This design was run with a modified .lib file in place of the original IHP SG13G2 PDK's. Gate delays, capacitances and power were changed (see the excerpt below), so these are not the results of the original IHP SG13G2. The PDK's .lef, .gds and wire RC files are unchanged.

## src/rtl/multicycle_control_unit.sv

```systemverilog
// Multicycle control unit: steps each instruction through FETCH/DECODE/EXEC and adds the IN
// handshake, a programmable delay and interrupt entry/exit, decoding datapath flags from state.
module multicycle_control_unit #(
  parameter int OPCODE_W     = 6,
  parameter int DELAY_W      = 16,
  parameter int DELAY_CYCLES = 1000
) (
  input  logic                clock,
  input  logic                reset,
  input  logic                interruption,
  input  logic                flagJB,
  input  logic [OPCODE_W-1:0] opcode,
  input  logic                in_valid,
  output logic                flagDM,
  output logic                flagJR,
  output logic                flagLSR,
  output logic                flagRF,
  output logic                flagOUT,
  output logic [1:0]          flagPC,
  output logic [1:0]          flagBQ,
  output logic [2:0]          flagMuxRF,
  output logic                LED,
  output logic                instr_done,
  output logic                irq_ack,
  output logic                illegal_op,
  output logic [2:0]          state_o
);

  typedef enum logic [2:0] {
    S_FETCH   = 3'd0,
    S_DECODE  = 3'd1,
    S_EXEC    = 3'd2,
    S_WAIT_IN = 3'd3,
    S_DELAY   = 3'd4,
    S_HALT    = 3'd5,
    S_IRQ     = 3'd6
  } stateT;

  localparam logic [OPCODE_W-1:0] OP_ALU    = OPCODE_W'(0);
  localparam logic [OPCODE_W-1:0] OP_LW     = OPCODE_W'(1);
  localparam logic [OPCODE_W-1:0] OP_LI     = OPCODE_W'(2);
  localparam logic [OPCODE_W-1:0] OP_LR     = OPCODE_W'(3);
  localparam logic [OPCODE_W-1:0] OP_SW     = OPCODE_W'(4);
  localparam logic [OPCODE_W-1:0] OP_SR     = OPCODE_W'(5);
  localparam logic [OPCODE_W-1:0] OP_BEQ    = OPCODE_W'(6);
  localparam logic [OPCODE_W-1:0] OP_BNQ    = OPCODE_W'(7);
  localparam logic [OPCODE_W-1:0] OP_JMP    = OPCODE_W'(8);
  localparam logic [OPCODE_W-1:0] OP_JR     = OPCODE_W'(9);
  localparam logic [OPCODE_W-1:0] OP_NOP    = OPCODE_W'(10);
  localparam logic [OPCODE_W-1:0] OP_HLT    = OPCODE_W'(11);
  localparam logic [OPCODE_W-1:0] OP_IN     = OPCODE_W'(12);
  localparam logic [OPCODE_W-1:0] OP_OUT    = OPCODE_W'(13);
  localparam logic [OPCODE_W-1:0] OP_DLY    = OPCODE_W'(14);
  localparam logic [OPCODE_W-1:0] OP_DLYN   = OPCODE_W'(15);
  localparam logic [OPCODE_W-1:0] OP_LIMIT  = OPCODE_W'(16);
  localparam logic [DELAY_W-1:0]  DELAY_LOAD = DELAY_W'(DELAY_CYCLES - 1);

  stateT               r_state;
  logic [OPCODE_W-1:0] r_opcodeQ;
  logic [DELAY_W-1:0]  r_count;
  logic                r_illegalOp;
  logic                w_delayDone;

  assign w_delayDone = (r_count == '0);

  // A finishing delay commits even if an interrupt arrives in that same cycle.
  always_ff @(posedge clock) begin
    if (reset) begin
      r_state     <= S_FETCH;
      r_opcodeQ   <= '0;
      r_count     <= '0;
      r_illegalOp <= 1'b0;
    end else begin
      case (r_state)
        S_FETCH: r_state <= S_DECODE;
        S_DECODE: begin
          r_opcodeQ <= opcode;
          if (interruption) begin
            r_state <= S_IRQ;
          end else if (opcode >= OP_LIMIT) begin
            r_illegalOp <= 1'b1;
            r_state     <= S_HALT;
          end else if (opcode == OP_IN) begin
            r_state <= S_WAIT_IN;
          end else if (opcode == OP_DLY || opcode == OP_DLYN) begin
            r_count <= DELAY_LOAD;
            r_state <= S_DELAY;
          end else if (opcode == OP_HLT) begin
            r_state <= S_HALT;
          end else begin
            r_state <= S_EXEC;
          end
        end
        S_EXEC: r_state <= S_FETCH;
        S_WAIT_IN: begin
          if (in_valid)          r_state <= S_FETCH;
          else if (interruption) r_state <= S_IRQ;
        end
        S_DELAY: begin
          if (w_delayDone) begin
            r_state <= S_FETCH;
          end else if (interruption) begin
            r_count <= '0;
            r_state <= S_IRQ;
          end else begin
            r_count <= r_count - 1'b1;
          end
        end
        S_HALT:  if (interruption)  r_state <= S_IRQ;
        S_IRQ:   if (!interruption) r_state <= S_FETCH;
        default: r_state <= S_FETCH;
      endcase
    end
  end

  // Flags are suppressed during reset so an aborted instruction never drives the datapath.
  always_comb begin
    flagDM     = 1'b0;
    flagJR     = 1'b0;
    flagLSR    = 1'b0;
    flagRF     = 1'b0;
    flagOUT    = 1'b0;
    flagPC     = 2'd0;
    flagBQ     = 2'd0;
    flagMuxRF  = 3'd0;
    LED        = 1'b0;
    instr_done = 1'b0;
    irq_ack    = 1'b0;
    illegal_op = r_illegalOp;
    state_o    = r_state;
    if (!reset) begin
      case (r_state)
        S_EXEC: begin
          instr_done = 1'b1;
          case (r_opcodeQ)
            OP_ALU: begin flagRF = 1'b1; flagPC = 2'd1; flagMuxRF = 3'd1; end
            OP_LW:  begin flagRF = 1'b1; flagPC = 2'd1; flagMuxRF = 3'd2; end
            OP_LI:  begin flagRF = 1'b1; flagPC = 2'd1; flagMuxRF = 3'd4; end
            OP_LR:  begin flagLSR = 1'b1; flagRF = 1'b1; flagPC = 2'd1; flagMuxRF = 3'd2; end
            OP_SW:  begin flagDM = 1'b1; flagPC = 2'd1; end
            OP_SR:  begin flagDM = 1'b1; flagLSR = 1'b1; flagPC = 2'd1; end
            OP_BEQ: begin flagBQ = 2'd1; flagPC = flagJB ? 2'd2 : 2'd1; end
            OP_BNQ: begin flagBQ = 2'd2; flagPC = flagJB ? 2'd2 : 2'd1; end
            OP_JMP: flagPC = 2'd2;
            OP_JR:  begin flagJR = 1'b1; flagPC = 2'd2; end
            OP_NOP: flagPC = 2'd1;
            OP_OUT: begin flagOUT = 1'b1; flagPC = 2'd1; end
            default: ;
          endcase
        end
        S_WAIT_IN: begin
          LED     = 1'b1;
          flagOUT = 1'b1;
          if (in_valid) begin
            flagRF     = 1'b1;
            flagMuxRF  = 3'd3;
            flagPC     = 2'd1;
            instr_done = 1'b1;
          end
        end
        S_DELAY: begin
          flagOUT = (r_opcodeQ == OP_DLY);
          if (w_delayDone) begin
            flagPC     = 2'd3;
            instr_done = 1'b1;
          end
        end
        S_HALT:  flagOUT = 1'b1;
        S_IRQ:   irq_ack = 1'b1;
        default: ;
      endcase
    end
  end

endmodule

```

## config.mk

```make
export PLATFORM = ihp-sg13g2
export DESIGN_NAME = multicycle_control_unit
export DESIGN_NICKNAME = d
export VERILOG_FILES = /design/src/rtl/multicycle_control_unit.sv
export SDC_FILE = /design/constraint.sdc
export NUM_CORES = 1
export LEC_CHECK = 0
export BUFFER_PORTS_ARGS = -buffer_cell sg13g2_buf_2
export CORE_ASPECT_RATIO = 1.2
export CORE_MARGIN = 24
export CORE_UTILIZATION = 40
export CTS_BUF_LIST = sg13g2_buf_16
export CTS_CLUSTER_DIAMETER = 40
export CTS_CLUSTER_SIZE = 5
export DETAILED_ROUTE_END_ITERATION = 10
export HOLD_SLACK_MARGIN = 0.1
export LIB_FILES = /design/modified/sg13g2_stdcell_typ_1p20V_25C.lib
export REMOVE_ABC_BUFFERS = 1
export SYNTH_ARGS = -nofsm -noshare
export SYNTH_HDL_FRONTEND = slang
export SYNTH_SLANG_ARGS = --single-unit
```

## constraint.sdc

```tcl
create_clock -name clock -period 4.4 [get_ports clock]
set_input_delay 0.44 -clock clock [delete_from_list [all_inputs] [get_ports clock]]
set_output_delay 0.44 -clock clock [all_outputs]
set_load 0.005 [all_outputs]
```

## ihp-sg13g2_excerpts/config.mk

```make
# From ihp-sg13g2/config.mk (excerpt)
# A value set with ?= is a default, which the design's own settings replace.
export DONT_USE_CELLS += \
sg13g2_lgcp_1 \
sg13g2_sighold \
sg13g2_slgcp_1 \
sg13g2_dfrbp_2
export MIN_ROUTING_LAYER    ?= Metal2
export MAX_ROUTING_LAYER    ?= Metal5
```

## ihp-sg13g2_excerpts/tech.lef

```lef
# From ihp-sg13g2/lef/sg13g2_tech.lef (excerpt)
LAYER Metal1
  TYPE ROUTING ;
  DIRECTION HORIZONTAL ;
  PITCH 0.42 ;
  WIDTH 0.16 ;
END Metal1
LAYER Metal2
  TYPE ROUTING ;
  DIRECTION VERTICAL ;
  PITCH 0.48 ;
  WIDTH 0.20 ;
END Metal2
LAYER Metal3
  TYPE ROUTING ;
  DIRECTION HORIZONTAL ;
  PITCH 0.42 ;
  WIDTH 0.20 ;
END Metal3
LAYER Metal4
  TYPE ROUTING ;
  DIRECTION VERTICAL ;
  PITCH 0.48 ;
  WIDTH 0.20 ;
END Metal4
LAYER Metal5
  TYPE ROUTING ;
  DIRECTION HORIZONTAL ;
  PITCH 0.42 ;
  WIDTH 0.20 ;
END Metal5
# From ihp-sg13g2/lef/sg13g2_stdcell.lef (excerpt)
SITE CoreSite
  CLASS CORE ;
  SIZE 0.48 BY 3.78 ;
END CoreSite
```

## ihp-sg13g2_excerpts/setRC.tcl

```tcl
# From ihp-sg13g2/setRC.tcl (excerpt)
# kohm/um and pF/um, for estimates until the routed wires are extracted.
set_layer_rc -layer Metal2 -resistance 2.53519E-03 -capacitance 1.69121E-04
set_layer_rc -layer Metal3 -resistance 1.54329E-03 -capacitance 1.82832E-04
set_layer_rc -layer Metal4 -resistance 6.31424E-04 -capacitance 1.66454E-04
set_layer_rc -layer Metal5 -resistance 6.84051E-04 -capacitance 8.57431E-05
set_wire_rc -signal -resistance 2.07259E-03 -capacitance 1.73072E-04
set_wire_rc -clock -resistance 2.48603E-03 -capacitance 1.44812E-04
```

## ihp-sg13g2_excerpts/modified/cells.lib

```liberty
/* Modified .lib (not the original IHP SG13G2 values) */
/* An excerpt, not the whole library; the values are the modified ones that the flow read. Cells:
   for some kinds of gate, the type with the most instances after synthesis of run 1. Some cells of
   the worst setup path after synthesis of run 1 are included. Some of that path's arcs have their
   delay table, with only the index points near the path's slews and loads. Further tables are
   examples, with their first few index points only. Other cells, attributes and tables are omitted.
   */
/* /design/modified/sg13g2_stdcell_typ_1p20V_25C.lib (modified) */
library (sg13g2_stdcell_typ_1p20V_25C) {
  delay_model : table_lookup;
  capacitive_load_unit (1,pf);
  leakage_power_unit : "1pW";
  time_unit : "1ns";
  voltage_unit : "1V";
  nom_voltage : 1.2;
  power_lut_template (POWER_7x7ds1) {
    variable_1 : input_transition_time;
    variable_2 : total_output_net_capacitance;
  }
  lu_table_template (TIMING_DELAY_7x7ds1) {
    variable_1 : input_net_transition;
    variable_2 : total_output_net_capacitance;
  }
  power_lut_template (passive_POWER_7x1ds1) {
    variable_1 : input_transition_time;
  }
  cell (sg13g2_a21oi_1) {
    area : 9.072;
    cell_leakage_power : 269.021;
    pin (Y) {
      direction : "output";
      function : "!((A1*A2)+B1)";
      timing () {
        related_pin : "A1";
        timing_sense : negative_unate;
        timing_type : combinational;
        cell_rise (TIMING_DELAY_7x7ds1) {
          index_1 ("0.0186, 0.0966");
          index_2 ("0.001, 0.0234, 0.039");
          values ( \
            "0.0394046, 0.150111, 0.225738", \
            "0.0610242, 0.177376, 0.25336" \
          );
        }
      }
    }
    pin (A1) {
      direction : "input";
      capacitance : 0.00400851;
    }
    pin (A2) {
      direction : "input";
      capacitance : 0.00405582;
    }
    pin (B1) {
      direction : "input";
      capacitance : 0.00382813;
    }
  }
  cell (sg13g2_and2_1) {
    area : 9.072;
    cell_leakage_power : 304.118;
    pin (X) {
      direction : "output";
      function : "(A*B)";
      timing () {
        related_pin : "B";
        timing_sense : positive_unate;
        timing_type : combinational;
        cell_rise (TIMING_DELAY_7x7ds1) {
          index_1 ("0.174, 0.3294, 0.6408, 1.263");
          index_2 ("0.001, 0.0234, 0.039");
          values ( \
            "0.164632, 0.259545, 0.318107", \
            "0.205374, 0.303668, 0.362126", \
            "0.261159, 0.369821, 0.427653", \
            "0.334331, 0.460551, 0.520654" \
          );
        }
      }
    }
    pin (A) {
      direction : "input";
      capacitance : 0.00261884;
    }
    pin (B) {
      direction : "input";
      capacitance : 0.0026122;
    }
  }
  cell (sg13g2_buf_1) {
    area : 7.2576;
    cell_leakage_power : 137.896;
    pin (X) {
      direction : "output";
      function : "A";
      timing () {
        related_pin : "A";
        timing_sense : positive_unate;
        timing_type : combinational;
        cell_rise (TIMING_DELAY_7x7ds1) {
          index_1 ("0.0186, 0.0966, 0.174");
          index_2 ("0.001, 0.0234, 0.039");
          values ( \
            "0.055168, 0.128, 0.176369", \
            "0.0921015, 0.165643, 0.214091", \
            "0.115205, 0.189565, 0.237921" \
          );
        }
      }
    }
    pin (A) {
      direction : "input";
      capacitance : 0.00328192;
    }
  }
  cell (sg13g2_dfrbpq_1) {
    area : 48.9888;
    cell_leakage_power : 1276.29;
    pin (Q) {
      direction : "output";
      function : "IQ";
      timing () {
        related_pin : "CLK";
        timing_sense : non_unate;
        timing_type : rising_edge;
        cell_rise (TIMING_DELAY_7x7ds1) {
          index_1 ("0.0186, 0.0966");
          index_2 ("0.001, 0.0234, 0.039");
          values ( \
            "0.159438, 0.225987, 0.270169", \
            "0.197761, 0.264896, 0.309197" \
          );
        }
      }
    }
    pin (CLK) {
      direction : "input";
      capacitance : 0.00404373;
      internal_power () {
        rise_power (passive_POWER_7x1ds1) {
          index_1 ("0.0186, 0.0966, 0.174");
          values ( \
            "0.0193319, 0.0186559, 0.0187021" \
          );
        }
      }
    }
    pin (D) {
      direction : "input";
      capacitance : 0.00207265;
    }
    pin (RESET_B) {
      direction : "input";
      capacitance : 0.00742652;
    }
    ff (IQ,IQN) {
      clear : "RESET_B'";
      clocked_on : "CLK";
      next_state : "D";
    }
  }
  cell (sg13g2_inv_1) {
    area : 5.4432;
    cell_leakage_power : 81.2741;
    pin (Y) {
      direction : "output";
      function : "!(A)";
      timing () {
        related_pin : "A";
        timing_sense : negative_unate;
        timing_type : combinational;
        cell_rise (TIMING_DELAY_7x7ds1) {
          index_1 ("0.0186, 0.0966, 0.174");
          index_2 ("0.001, 0.0234");
          values ( \
            "0.0267341, 0.110366", \
            "0.0517834, 0.165593", \
            "0.0642971, 0.209339" \
          );
        }
      }
    }
    pin (A) {
      direction : "input";
      capacitance : 0.00401443;
    }
  }
  cell (sg13g2_nand2_1) {
    area : 7.2576;
    cell_leakage_power : 134.055;
    pin (Y) {
      direction : "output";
      function : "!(A*B)";
      timing () {
        related_pin : "B";
        timing_sense : negative_unate;
        timing_type : combinational;
        cell_fall (TIMING_DELAY_7x7ds1) {
          index_1 ("0.0186, 0.0966");
          index_2 ("0.001, 0.0234");
          values ( \
            "0.0343597, 0.125612", \
            "0.0585005, 0.161759" \
          );
        }
      }
    }
    pin (A) {
      direction : "input";
      capacitance : 0.00395372;
    }
    pin (B) {
      direction : "input";
      capacitance : 0.00408002;
    }
  }
  cell (sg13g2_nand2b_1) {
    area : 9.072;
    pin (Y) {
      direction : "output";
      function : "!(!A_N*B)";
      timing () {
        related_pin : "A_N";
        timing_sense : positive_unate;
        timing_type : combinational;
        cell_fall (TIMING_DELAY_7x7ds1) {
          index_1 ("0.0186, 0.0966, 0.174");
          index_2 ("0.001, 0.0234");
          values ( \
            "0.0613973, 0.155512", \
            "0.0929609, 0.187657", \
            "0.112543, 0.207531" \
          );
        }
      }
    }
    pin (A_N) {
      direction : "input";
      capacitance : 0.00307179;
    }
    pin (B) {
      direction : "input";
      capacitance : 0.00414476;
    }
  }
  cell (sg13g2_nor2_1) {
    area : 7.2576;
    cell_leakage_power : 204.821;
    pin (Y) {
      direction : "output";
      function : "!(A+B)";
      internal_power () {
        related_pin : "B";
        rise_power (POWER_7x7ds1) {
          index_1 ("0.0186, 0.0966, 0.174");
          index_2 ("0.001, 0.0234");
          values ( \
            "0.00294143, 0.0034916", \
            "0.00283158, 0.00315806", \
            "0.0030345, 0.00312893" \
          );
        }
      }
    }
    pin (A) {
      direction : "input";
      capacitance : 0.0040441;
    }
    pin (B) {
      direction : "input";
      capacitance : 0.00388235;
    }
  }
  cell (sg13g2_nor3_1) {
    area : 9.072;
    pin (Y) {
      direction : "output";
      function : "!(A+B+C)";
      timing () {
        related_pin : "C";
        timing_sense : negative_unate;
        timing_type : combinational;
        cell_rise (TIMING_DELAY_7x7ds1) {
          index_1 ("0.0966, 0.174, 0.3294");
          index_2 ("0.001, 0.0234, 0.039");
          values ( \
            "0.102308, 0.36521, 0.540762", \
            "0.123389, 0.404028, 0.57918", \
            "0.15287, 0.48059, 0.661388" \
          );
        }
      }
    }
    pin (A) {
      direction : "input";
      capacitance : 0.0040046;
    }
    pin (B) {
      direction : "input";
      capacitance : 0.00401961;
    }
    pin (C) {
      direction : "input";
      capacitance : 0.00385535;
    }
  }
  cell (sg13g2_nor4_1) {
    area : 10.8864;
    pin (Y) {
      direction : "output";
      function : "!(A+B+C+D)";
      timing () {
        related_pin : "C";
        timing_sense : negative_unate;
        timing_type : combinational;
        cell_rise (TIMING_DELAY_7x7ds1) {
          index_1 ("0.0186, 0.0966");
          index_2 ("0.001, 0.0234, 0.039");
          values ( \
            "0.124968, 0.466621, 0.701261", \
            "0.155604, 0.499695, 0.735148" \
          );
        }
      }
    }
    pin (A) {
      direction : "input";
      capacitance : 0.00397238;
    }
    pin (B) {
      direction : "input";
      capacitance : 0.00399399;
    }
    pin (C) {
      direction : "input";
      capacitance : 0.0039532;
    }
    pin (D) {
      direction : "input";
      capacitance : 0.00376734;
    }
  }
  cell (sg13g2_o21ai_1) {
    area : 9.072;
    cell_leakage_power : 311.534;
    pin (Y) {
      direction : "output";
      function : "!((A1+A2)*B1)";
      timing () {
        related_pin : "A1";
        timing_sense : negative_unate;
        timing_type : combinational;
        cell_rise (TIMING_DELAY_7x7ds1) {
          index_1 ("0.0186, 0.0966, 0.174");
          index_2 ("0.001, 0.0234");
          values ( \
            "0.0701836, 0.234808", \
            "0.100116, 0.268834", \
            "0.119578, 0.297953" \
          );
        }
      }
      internal_power () {
        related_pin : "B1";
        rise_power (POWER_7x7ds1) {
          index_1 ("0.0186, 0.0966");
          index_2 ("0.001, 0.0234");
          values ( \
            "0.00193328, 0.00251954", \
            "0.0017582, 0.0022501" \
          );
        }
      }
    }
    pin (A1) {
      direction : "input";
      capacitance : 0.00360756;
    }
    pin (A2) {
      direction : "input";
      capacitance : 0.00357444;
    }
    pin (B1) {
      direction : "input";
      capacitance : 0.0034343;
    }
  }
  cell (sg13g2_or2_1) {
    area : 9.072;
    cell_leakage_power : 270.003;
    pin (X) {
      direction : "output";
      function : "(A+B)";
      timing () {
        related_pin : "A";
        timing_sense : positive_unate;
        timing_type : combinational;
        cell_rise (TIMING_DELAY_7x7ds1) {
          index_1 ("0.0186, 0.0966, 0.174");
          index_2 ("0.001, 0.0234");
          values ( \
            "0.059185, 0.128458", \
            "0.0982069, 0.168029", \
            "0.123372, 0.194107" \
          );
        }
      }
    }
    pin (A) {
      direction : "input";
      capacitance : 0.00365375;
    }
    pin (B) {
      direction : "input";
      capacitance : 0.00339974;
    }
  }
  cell (sg13g2_tiehi) {
    area : 7.2576;
    cell_leakage_power : 129.487;
    pin (L_HI) {
      direction : "output";
      function : "1";
    }
  }
  cell (sg13g2_xor2_1) {
    area : 14.5152;
    cell_leakage_power : 319.733;
    pin (X) {
      direction : "output";
      function : "(A^B)";
      timing () {
        related_pin : "A";
        timing_sense : non_unate;
        timing_type : combinational;
        cell_rise (TIMING_DELAY_7x7ds1) {
          index_1 ("0.0186, 0.0966");
          index_2 ("0.001, 0.0234, 0.039");
          values ( \
            "0.0505045, 0.163974, 0.241688", \
            "0.0751121, 0.19244, 0.270407" \
          );
        }
      }
    }
    pin (A) {
      direction : "input";
      capacitance : 0.00700923;
    }
    pin (B) {
      direction : "input";
      capacitance : 0.00626544;
    }
  }
}
```

(results with the modified .lib)
Cells and area after synthesis of run 1, for the excerpt's cell types:

Instances and area
* nor2_1: count 29, area 210.5 µm²
* nand2_1: count 27, area 196.0 µm²
* dfrbpq_1: count 26, area 1273.7 µm²
* o21ai_1: count 26, area 235.9 µm²
* a21oi_1: count 16, area 145.2 µm²
* nor3_1: count 14, area 127.0 µm²
* inv_1: count 12, area 65.3 µm²
* nor4_1: count 7, area 76.2 µm²
* nand2b_1: count 7, area 63.5 µm²
* buf_1: count 7, area 50.8 µm²
* and2_1: count 6, area 54.4 µm²
* or2_1: count 3, area 27.2 µm²
* xor2_1: count 1, area 14.5 µm²
* tiehi: count 1, area 7.3 µm²
* other types (13): count 61, area 702.1 µm²
* total: count 243, area 3249.5 µm²

Slew, load and delay along the worst setup path after synthesis of run 1:

OpenSTA, ideal clock, no wires.

* path type: input port to output port
* input arrival: 0.4400 ns

Arcs
* nand2b_1: timing arc A_N -> Y, transitions fall -> fall, slew at the input 0.0000 ns, load capacitance 0.0118 pF, arc delay 0.0990 ns
* nor4_1: timing arc C -> Y, transitions fall -> rise, slew at the input 0.0852 ns, load capacitance 0.0167 pF, arc delay 0.3915 ns
* and2_1: timing arc B -> X, transitions rise -> rise, slew at the input 0.4295 ns, load capacitance 0.0112 pF, arc delay 0.2695 ns
* nand2_1: timing arc B -> Y, transitions rise -> fall, slew at the input 0.0891 ns, load capacitance 0.0113 pF, arc delay 0.1032 ns
* nor3_1: timing arc C -> Y, transitions fall -> rise, slew at the input 0.0983 ns, load capacitance 0.0050 pF, arc delay 0.1498 ns

* arrival: 1.4530 ns
* data required time: 3.9600 ns
* slack: 2.5070 ns

(results with the modified .lib)
==> PnR_summary.wiki, run 1 <==
{| class="wikitable"
! Metric !! Value
|-
| Global-route wire length before repair || 11.16 mm
|-
| P per Cell Area || 243.2 mW/mm^2
|-
| Cells on worst reg2reg path || 7
|-
| Min Clock Period, post-route || approximately 2400 ps
|-
| CTS tree || built
|-
| Number of sinks handled by clock tree synthesis || 26
|-
| Worst-Skew Late Latency || 170 ps
|-
| Startpoint of the worst setup timing path || reset
|-
| Max-cap violations || 0
|-
| Gpl congestion || around 0.5
|-
| Count of port buffers added during placement || 29
|-
| Crit share post-route || 53.52%
|-
| Post CTS Setup Buffer Count || 0
|-
| Pins over their fanout limit || 0
|-
| Die X-Extent || 130.3 um
|-
| Hold_buf cts || 0
|-
| Cell row count || 25
|-
| Avg Vias per Cell || approximately 6.2
|-
| Post-synthesis instance area || roughly 0.0032 mm^2
|-
| Max Fanout on Critical Path || 6
|-
| Min-Delay Path Class || flop to flop
|-
| Count of antenna diodes in the layout || 0
|-
| Final antenna-violating net count || 0
|-
| Instance count along the most critical hold path || 2
|-
| Worst rel slew slack || between 70 and 80%
|-
| Top-Level Pins || 30
|-
| Combined area of the multi-input logic cells || 0.001825 mm^2
|-
| Highest clock rate || between 400 and 500 MHz
|-
| Transition time at the pin with the least slew margin || 703.2 ps
|-
| RSZ-0062 raised after global routing || no
|-
| Post-synthesis cell count || 243
|-
| Net count reported at finish || 318
|-
| Final Instance Count excl. Fillers || 307
|-
| Die Outline Area || 0.01912 mm^2
|-
| Number of buffers inserted during clock tree synthesis || 5
|-
| Core Region || approximately 0.0078 mm^2
|-
| # fillers || about 470
|-
| Starting density of the core || 41.89%
|-
| Part of the Yosys area used for sequential elements || between 30% and 40%
|-
| Number of register bits inferred by synthesis || 26
|-
| Startpoint of the worst register-to-register path || state_o[2]
|-
| Detailed router's first-iteration violation count || between 150 and 200
|-
| Maximum number of buffers from clock root to sink || 2
|-
| Timing endpoint of the critical path || flagBQ[1]
|-
| Library cells used by synthesis || 27
|-
| Area added between synthesis and finish || 21.50%
|-
| Sequential Area || 0.001274 mm^2
|-
| Capturing point of the worst reg2reg path || r_count[12]
|-
| Total wire length after detailed routing || 6.902 mm
|-
| Average wire per standard cell || 22.48 um
|-
| # Taps || 0
|-
| Hold Fails Final Rpt || 0
|-
| Clock slew seen by the registers of the worst setup and hold paths || 30 ps
|-
| Number of cells after detailed placement || 300
|-
| Number of endpoints failing setup at the final stage || 0
|-
| Status || finished, final reports clean
|-
| Clock Tree Root || buf_16
|-
| Synthesized area divided by synthesized cell count || around 13 um^2
|-
| Number of iterations in the first detailed-routing pass || 4
|-
| Reg2reg setup slack || 2320 ps
|-
| Max rail drop VDD || between 0.002 and 0.0025 V
|-
| Total overflow reported by the global router || 0
|-
| Detailed-placement wirelength estimate || approximately 5.5 mm
|-
| Total Routing Usage GR || around 5.0%
|-
| Data required time of the critical path || 3960 ps
|-
| Arrival time reported for the critical path endpoint || 1910 ps
|-
| Fraction of final layout cells sized beyond drive strength 1 || 12.05%
|-
| Slew Limit Fails || 0
|-
| Commonest non-fill, non-tap cells in the layout || nor2_1 (29), buf_2 (29), nand2_1 (27)
|-
| Leakage || 557.2 nW
|-
| Crit Path Class || primary input to primary output
|-
| Setup TNS || 0 ps
|-
| Nature of the critical path startpoint || primary input
|-
| Number of global-route vias before repair || 1855
|-
| Post-route DRC violation count || 0
|-
| Worst Skew || 0.7869 ps
|-
| Count of yosys warnings during synthesis || 1
|-
| Via count of the routed design || 1892
|-
| Overall die height || between 100 and 150 um
|-
| Initial antenna violation count || 0
|-
| Largest net degree at the start of global routing || 9
|-
| Htree depth || 2
|-
| Critical Path End Type || primary output
|-
| Count of cells resized by post-cts repair || 0
|}
logic make-up after synthesis:
family	Yosys count	share of synthesized area, %
AO/OA/AOI/OAI	59	18.76
other	1	0.2233
XOR/XNOR	1	0.4467
buffers and inverters	22	4.411
AND/OR/NAND/NOR	134	36.96
flip-flops	26	39.20
final cells by class:
type	count	area share (%)
Tie cell	26	4.779
Clock buffer	5	5.744
Multi-Input combinational cell	194	46.23
Sequential cell	26	32.26
Timing Repair Buffer	42	9.053
Clock inverter	2	0.2757
Inverter	12	1.654
how the worst min path moves through the flow:
stage,from,to,slack [ps]
CTS,r_opcodeQ[5],r_opcodeQ[5],310
detailed placement,r_opcodeQ[5],r_opcodeQ[5],300
global placement,r_opcodeQ[5],r_opcodeQ[5],300
floorplan,r_opcodeQ[4],r_opcodeQ[4],280
global route,r_opcodeQ[4],r_opcodeQ[4],320
finish,r_opcodeQ[4],r_opcodeQ[4],300
sequential cells by signal (all words and copies together) (netlist names):
signal	flops
state_o	3
illegal_op	1
r_count	16
r_opcodeQ	6
worst max-delay path, cell delays in order:
cell and delay [ps]:
buf_2 100, nand2b_1 130, nor4_1 510, and2_1 320, nand2_1 130, nor3_1 160
buf_2 140
synthesized netlist by cell type:
| cell type | count | area, um^2 |
|---|---|---|
| xor2_1 | 1 | 14.52 |
| and2_1 | 6 | 54.43 |
| nand2b_1 | 7 | 63.50 |
| dfrbpq_1 | 26 | 1274 |
| and4_1 | 2 | 29.03 |
| buf_2 | 3 | 27.22 |
| nor2_1 | 29 | 210.5 |
| nor3_1 | 14 | 127.0 |
| buf_1 | 7 | 50.80 |
| nand2_1 | 27 | 196.0 |
| nand3_1 | 21 | 190.5 |
| or4_1 | 1 | 14.52 |
| or2_1 | 3 | 27.22 |
| nand4_1 | 4 | 43.55 |
| inv_1 | 12 | 65.32 |
| o21ai_1 | 26 | 235.9 |
| a22oi_1 | 3 | 32.55 |
| a21o_1 | 4 | 50.80 |
| a221oi_1 | 10 | 145.2 |
| or3_1 | 1 | 12.70 |
| a21oi_1 | 16 | 145.2 |
| nor2b_1 | 5 | 45.36 |
| and3_1 | 4 | 50.80 |
| tiehi | 1 | 7.258 |
| nor4_2 | 2 | 43.55 |
| nor4_1 | 7 | 76.20 |
| or4_2 | 1 | 16.33 |
where the power goes:
part           internal (W)  total (W)  switching [W]
registers          0.000579   0.000586     0.00000715
logic             0.0000322  0.0000801      0.0000479
clock network      0.000201   0.000294      0.0000922
total              0.000812   0.000960       0.000147
stage by stage:
stage | utilization [%] | area [um^2] | total power [W] | setup WS, ps | hold WS (ps)
6_report | 50.90 | 3948 | 0.0009600 | 2045 | 304.0
5_1_grt | 50.90 | 3948 | 0.0009843 | 1811 | 319.2
4_1_cts | 50.90 | 3948 | 0.0009657 | 2026 | 306.4
3_5_place_dp | 47.84 | 3710 | 0.0006707 | 2049 | 298.3
3_3_place_gp | 47.84 | 3710 | 0.0006705 | 2092 | 296.5
2_1_floorplan | - | 3353 | 0.0006416 | 2471 | 278.9
layer usage:
layer   share of wire (%)  wire [um]  GRT usage (%)
Metal5                  0          0              0
Metal2                 53       3691          13.57
Metal3                 41       2827          7.312
Metal4                5.5        383         0.1203
No activity file was read; power rests on OpenSTA's default activity.
==> inputs of run 2 (changes only) <==
==> constraint.sdc (replaced) <==
create_clock -name clock -period 1.93 [get_ports clock]
set_input_delay 0.193 -clock clock [delete_from_list [all_inputs] [get_ports clock]]
set_output_delay 0.193 -clock clock [all_outputs]
set_load 0.005 [all_outputs]
(results with the modified .lib)
==> run 2 against run 1 <==
Compared with the run above:
- non-clock buffer count rose by 7
- critical path depth fell by 1
- sequential share of layout area fell by 0.42 points
- clock power rose by 130%
- wire length rose by 1.2%
- largest power group unchanged
==> PnR_summary.wiki, run 2 (synthesis results as in run 1) <==
{| class="wikitable"
! Metric !! Value
|-
| Status || finished, final reports clean
|-
| Count of cells resized by post-cts repair || 0
|-
| Total Routing Usage GR || between 5 and 6%
|-
| Overall die height || 146.7 um
|-
| Average wire per standard cell || 22.25 um
|-
| Worst Setup Slack post-DPL || ~290 ps
|-
| Worst Path Buf+Inv || 1
|-
| Critical Path End Type || primary output
|-
| Min Clock Period, post-route || 1787 ps
|-
| Crit Path Class || flop to primary output
|-
| Setup TNS || 0 ps
|-
| Number of flip-flops under the largest register name || 16
|-
| Crit-path leading delay family || simple AND/OR/NAND/NOR gates
|-
| # fillers || 472
|-
| Starting density of the core || 41.89%
|-
| Die X-Extent || around 130 um
|-
| Crit share post-route || 92.58%
|-
| Total overflow reported by the global router || 0
|-
| Net count reported at finish || 325
|-
| Min-Delay Path Class || primary input to flop
|-
| Avg Vias per Cell || 6.086
|-
| Series of cell instances along the critical path || nor4_2 > nand3_1 > nor2_1 > nand3_1 > nand3_1 > buf_2
|-
| Capturing point of the worst reg2reg path || r_count[7]
|-
| Highest clock rate || 559.6 MHz
|-
| Worst-Skew Late Latency || 170 ps
|-
| Commonest non-fill, non-tap cells in the layout || buf_2 (30), nor2_1 (29), nand2_1 (27)
|-
| Final antenna-violating net count || 0
|-
| Maximum number of buffers from clock root to sink || 2
|-
| Timing endpoint of the critical path || flagPC[0]
|-
| Global-route wire length before repair || between 10 and 15 mm
|-
| Via count of the routed design || 1911
|-
| Slew Limit Fails || 0
|-
| Startpoint of the worst setup timing path || r_count[4]
|-
| # Taps || 0
|-
| Startpoint of the worst register-to-register path || r_count[4]
|-
| Count of port buffers added during placement || 29
|-
| Cell row count || 25
|-
| Max Fanout on Critical Path || 6
|-
| Worst path setup slack after routing || 143.1 ps
|-
| Number of endpoints failing setup at the final stage || 0
|-
| Number of iterations in the first detailed-routing pass || 4
|-
| Pins over their fanout limit || 0
|-
| P per Cell Area || 549.1 mW/mm^2
|-
| Worst path depth || 6
|-
| Area added between synthesis and finish || 23.12%
|-
| Reg2reg setup slack || 300 ps
|-
| Sequential Area || 0.001274 mm^2
|-
| Hold_buf cts || 0
|-
| Leakage || 546.8 nW
|-
| Detailed-placement wirelength estimate || 5.712 mm
|-
| Data required time of the critical path || ~1700 ps
|-
| Number of global-route vias before repair || 1827
|-
| Gpl congestion || 0.5006
|-
| Clock slew seen by the registers of the worst setup and hold paths || 30 ps
|-
| Number of sinks handled by clock tree synthesis || 26
|-
| Hold Fails Final Rpt || 0
|-
| Crit-path slowest cell || nor2_1
|-
| Transition time at the pin with the least slew margin || 488.6 ps
|-
| Final Util || 51.58%
|-
| Top-Level Pins || 30
|-
| Arrival time reported for the critical path endpoint || 1590 ps
|-
| Post-route DRC violation count || 0
|-
| Total wire length after detailed routing || approximately 7.0 mm
|-
| Die Outline Area || about 0.019 mm^2
|-
| Final Instance Count excl. Fillers || 314
|-
| Initial antenna violation count || 0
|-
| Largest register by flop count || r_count
|-
| RSZ-0062 raised after global routing || no
|-
| Combined area of the multi-input logic cells || around 0.0018 mm^2
|-
| Most frequent cell on the critical path || nand3_1
|-
| Worst Skew || 2.241 ps
|-
| CTS tree || built
|-
| Detailed router's first-iteration violation count || 204
|-
| Htree depth || 2
|-
| Number of cells after detailed placement || 307
|-
| Number of buffers inserted during clock tree synthesis || 5
|-
| Clock Tree Root || buf_16
|-
| Most frequent standard cell in the layout excluding fill and tap cells || buf_2
|-
| Largest net degree at the start of global routing || 9
|-
| Cells on worst reg2reg path || 7
|-
| Count of antenna diodes in the layout || 0
|-
| Worst path max stage delay || 300 ps
|-
| Power Total || 0.002197 W
|-
| Post CTS Setup Buffer Count || 0
|-
| Nature of the critical path startpoint || flop
|-
| Max-cap violations || 0
|-
| Max rail drop VDD || 0.008317 V
|-
| Fraction of final layout cells sized beyond drive strength 1 || approximately 12%
|-
| Core Region || around 0.0078 mm^2
|-
| Worst rel slew slack || 80.51%
|}
-- run 2: power by group --
group	internal, W	total [W]	switching (W)
Clock	0.000459	0.000675	0.000216
Combinational	0.0000751	0.000186	0.000111
Sequential	0.00132	0.00134	0.0000162
Total	0.00185	0.00220	0.000343
-- run 2: layout make-up --
class / count / share of cell area (%)
clock buffer: 5 / 5.669
sequential: 26 / 31.84
timing repair buffer: 49 / 10.25
clock inverter: 2 / 0.2721
inverter: 12 / 1.633
multi-input combinational: 194 / 45.62
tie: 26 / 4.717
-- run 2: worst register-to-register path, delay by kind of cell (launching register included) --
kind	cells	stage delay [ps]
compound gates	1	160
flops	1	240
buf+inv	2	430
simple gates	4	670
-- run 2: worst min-delay path by stage --
stage | startpoint | endpoint | slack (ps) | cells after the start
2_1_floorplan | reset | r_opcodeQ[0] | 240 | 1
3_3_place_gp | r_opcodeQ[5] | r_opcodeQ[5] | 300 | 2
3_5_place_dp | r_opcodeQ[5] | r_opcodeQ[5] | 310 | 2
4_1_cts | reset | state_o[0] | 210 | 2
5_1_grt | opcode[3] | r_opcodeQ[3] | 220 | 3
6_report | reset | state_o[0] | 220 | 2
-- run 2: metrics by stage --
stage	hold WS [ps]	instance area [um^2]
2_1_floorplan	244.8	3353
3_3_place_gp	296.5	3763
5_1_grt	223.8	4001
4_1_cts	213.5	4001
3_5_place_dp	306.0	3763
6_report	222.2	4001
-- run 2: layer usage --
layer	track usage (%)	routed length (um)	up-vias
Metal5	0	0	-
Metal4	0.3368	268	0
Metal3	6.948	2840	55
Metal2	13.66	3878	844
Metal1	-	-	1012
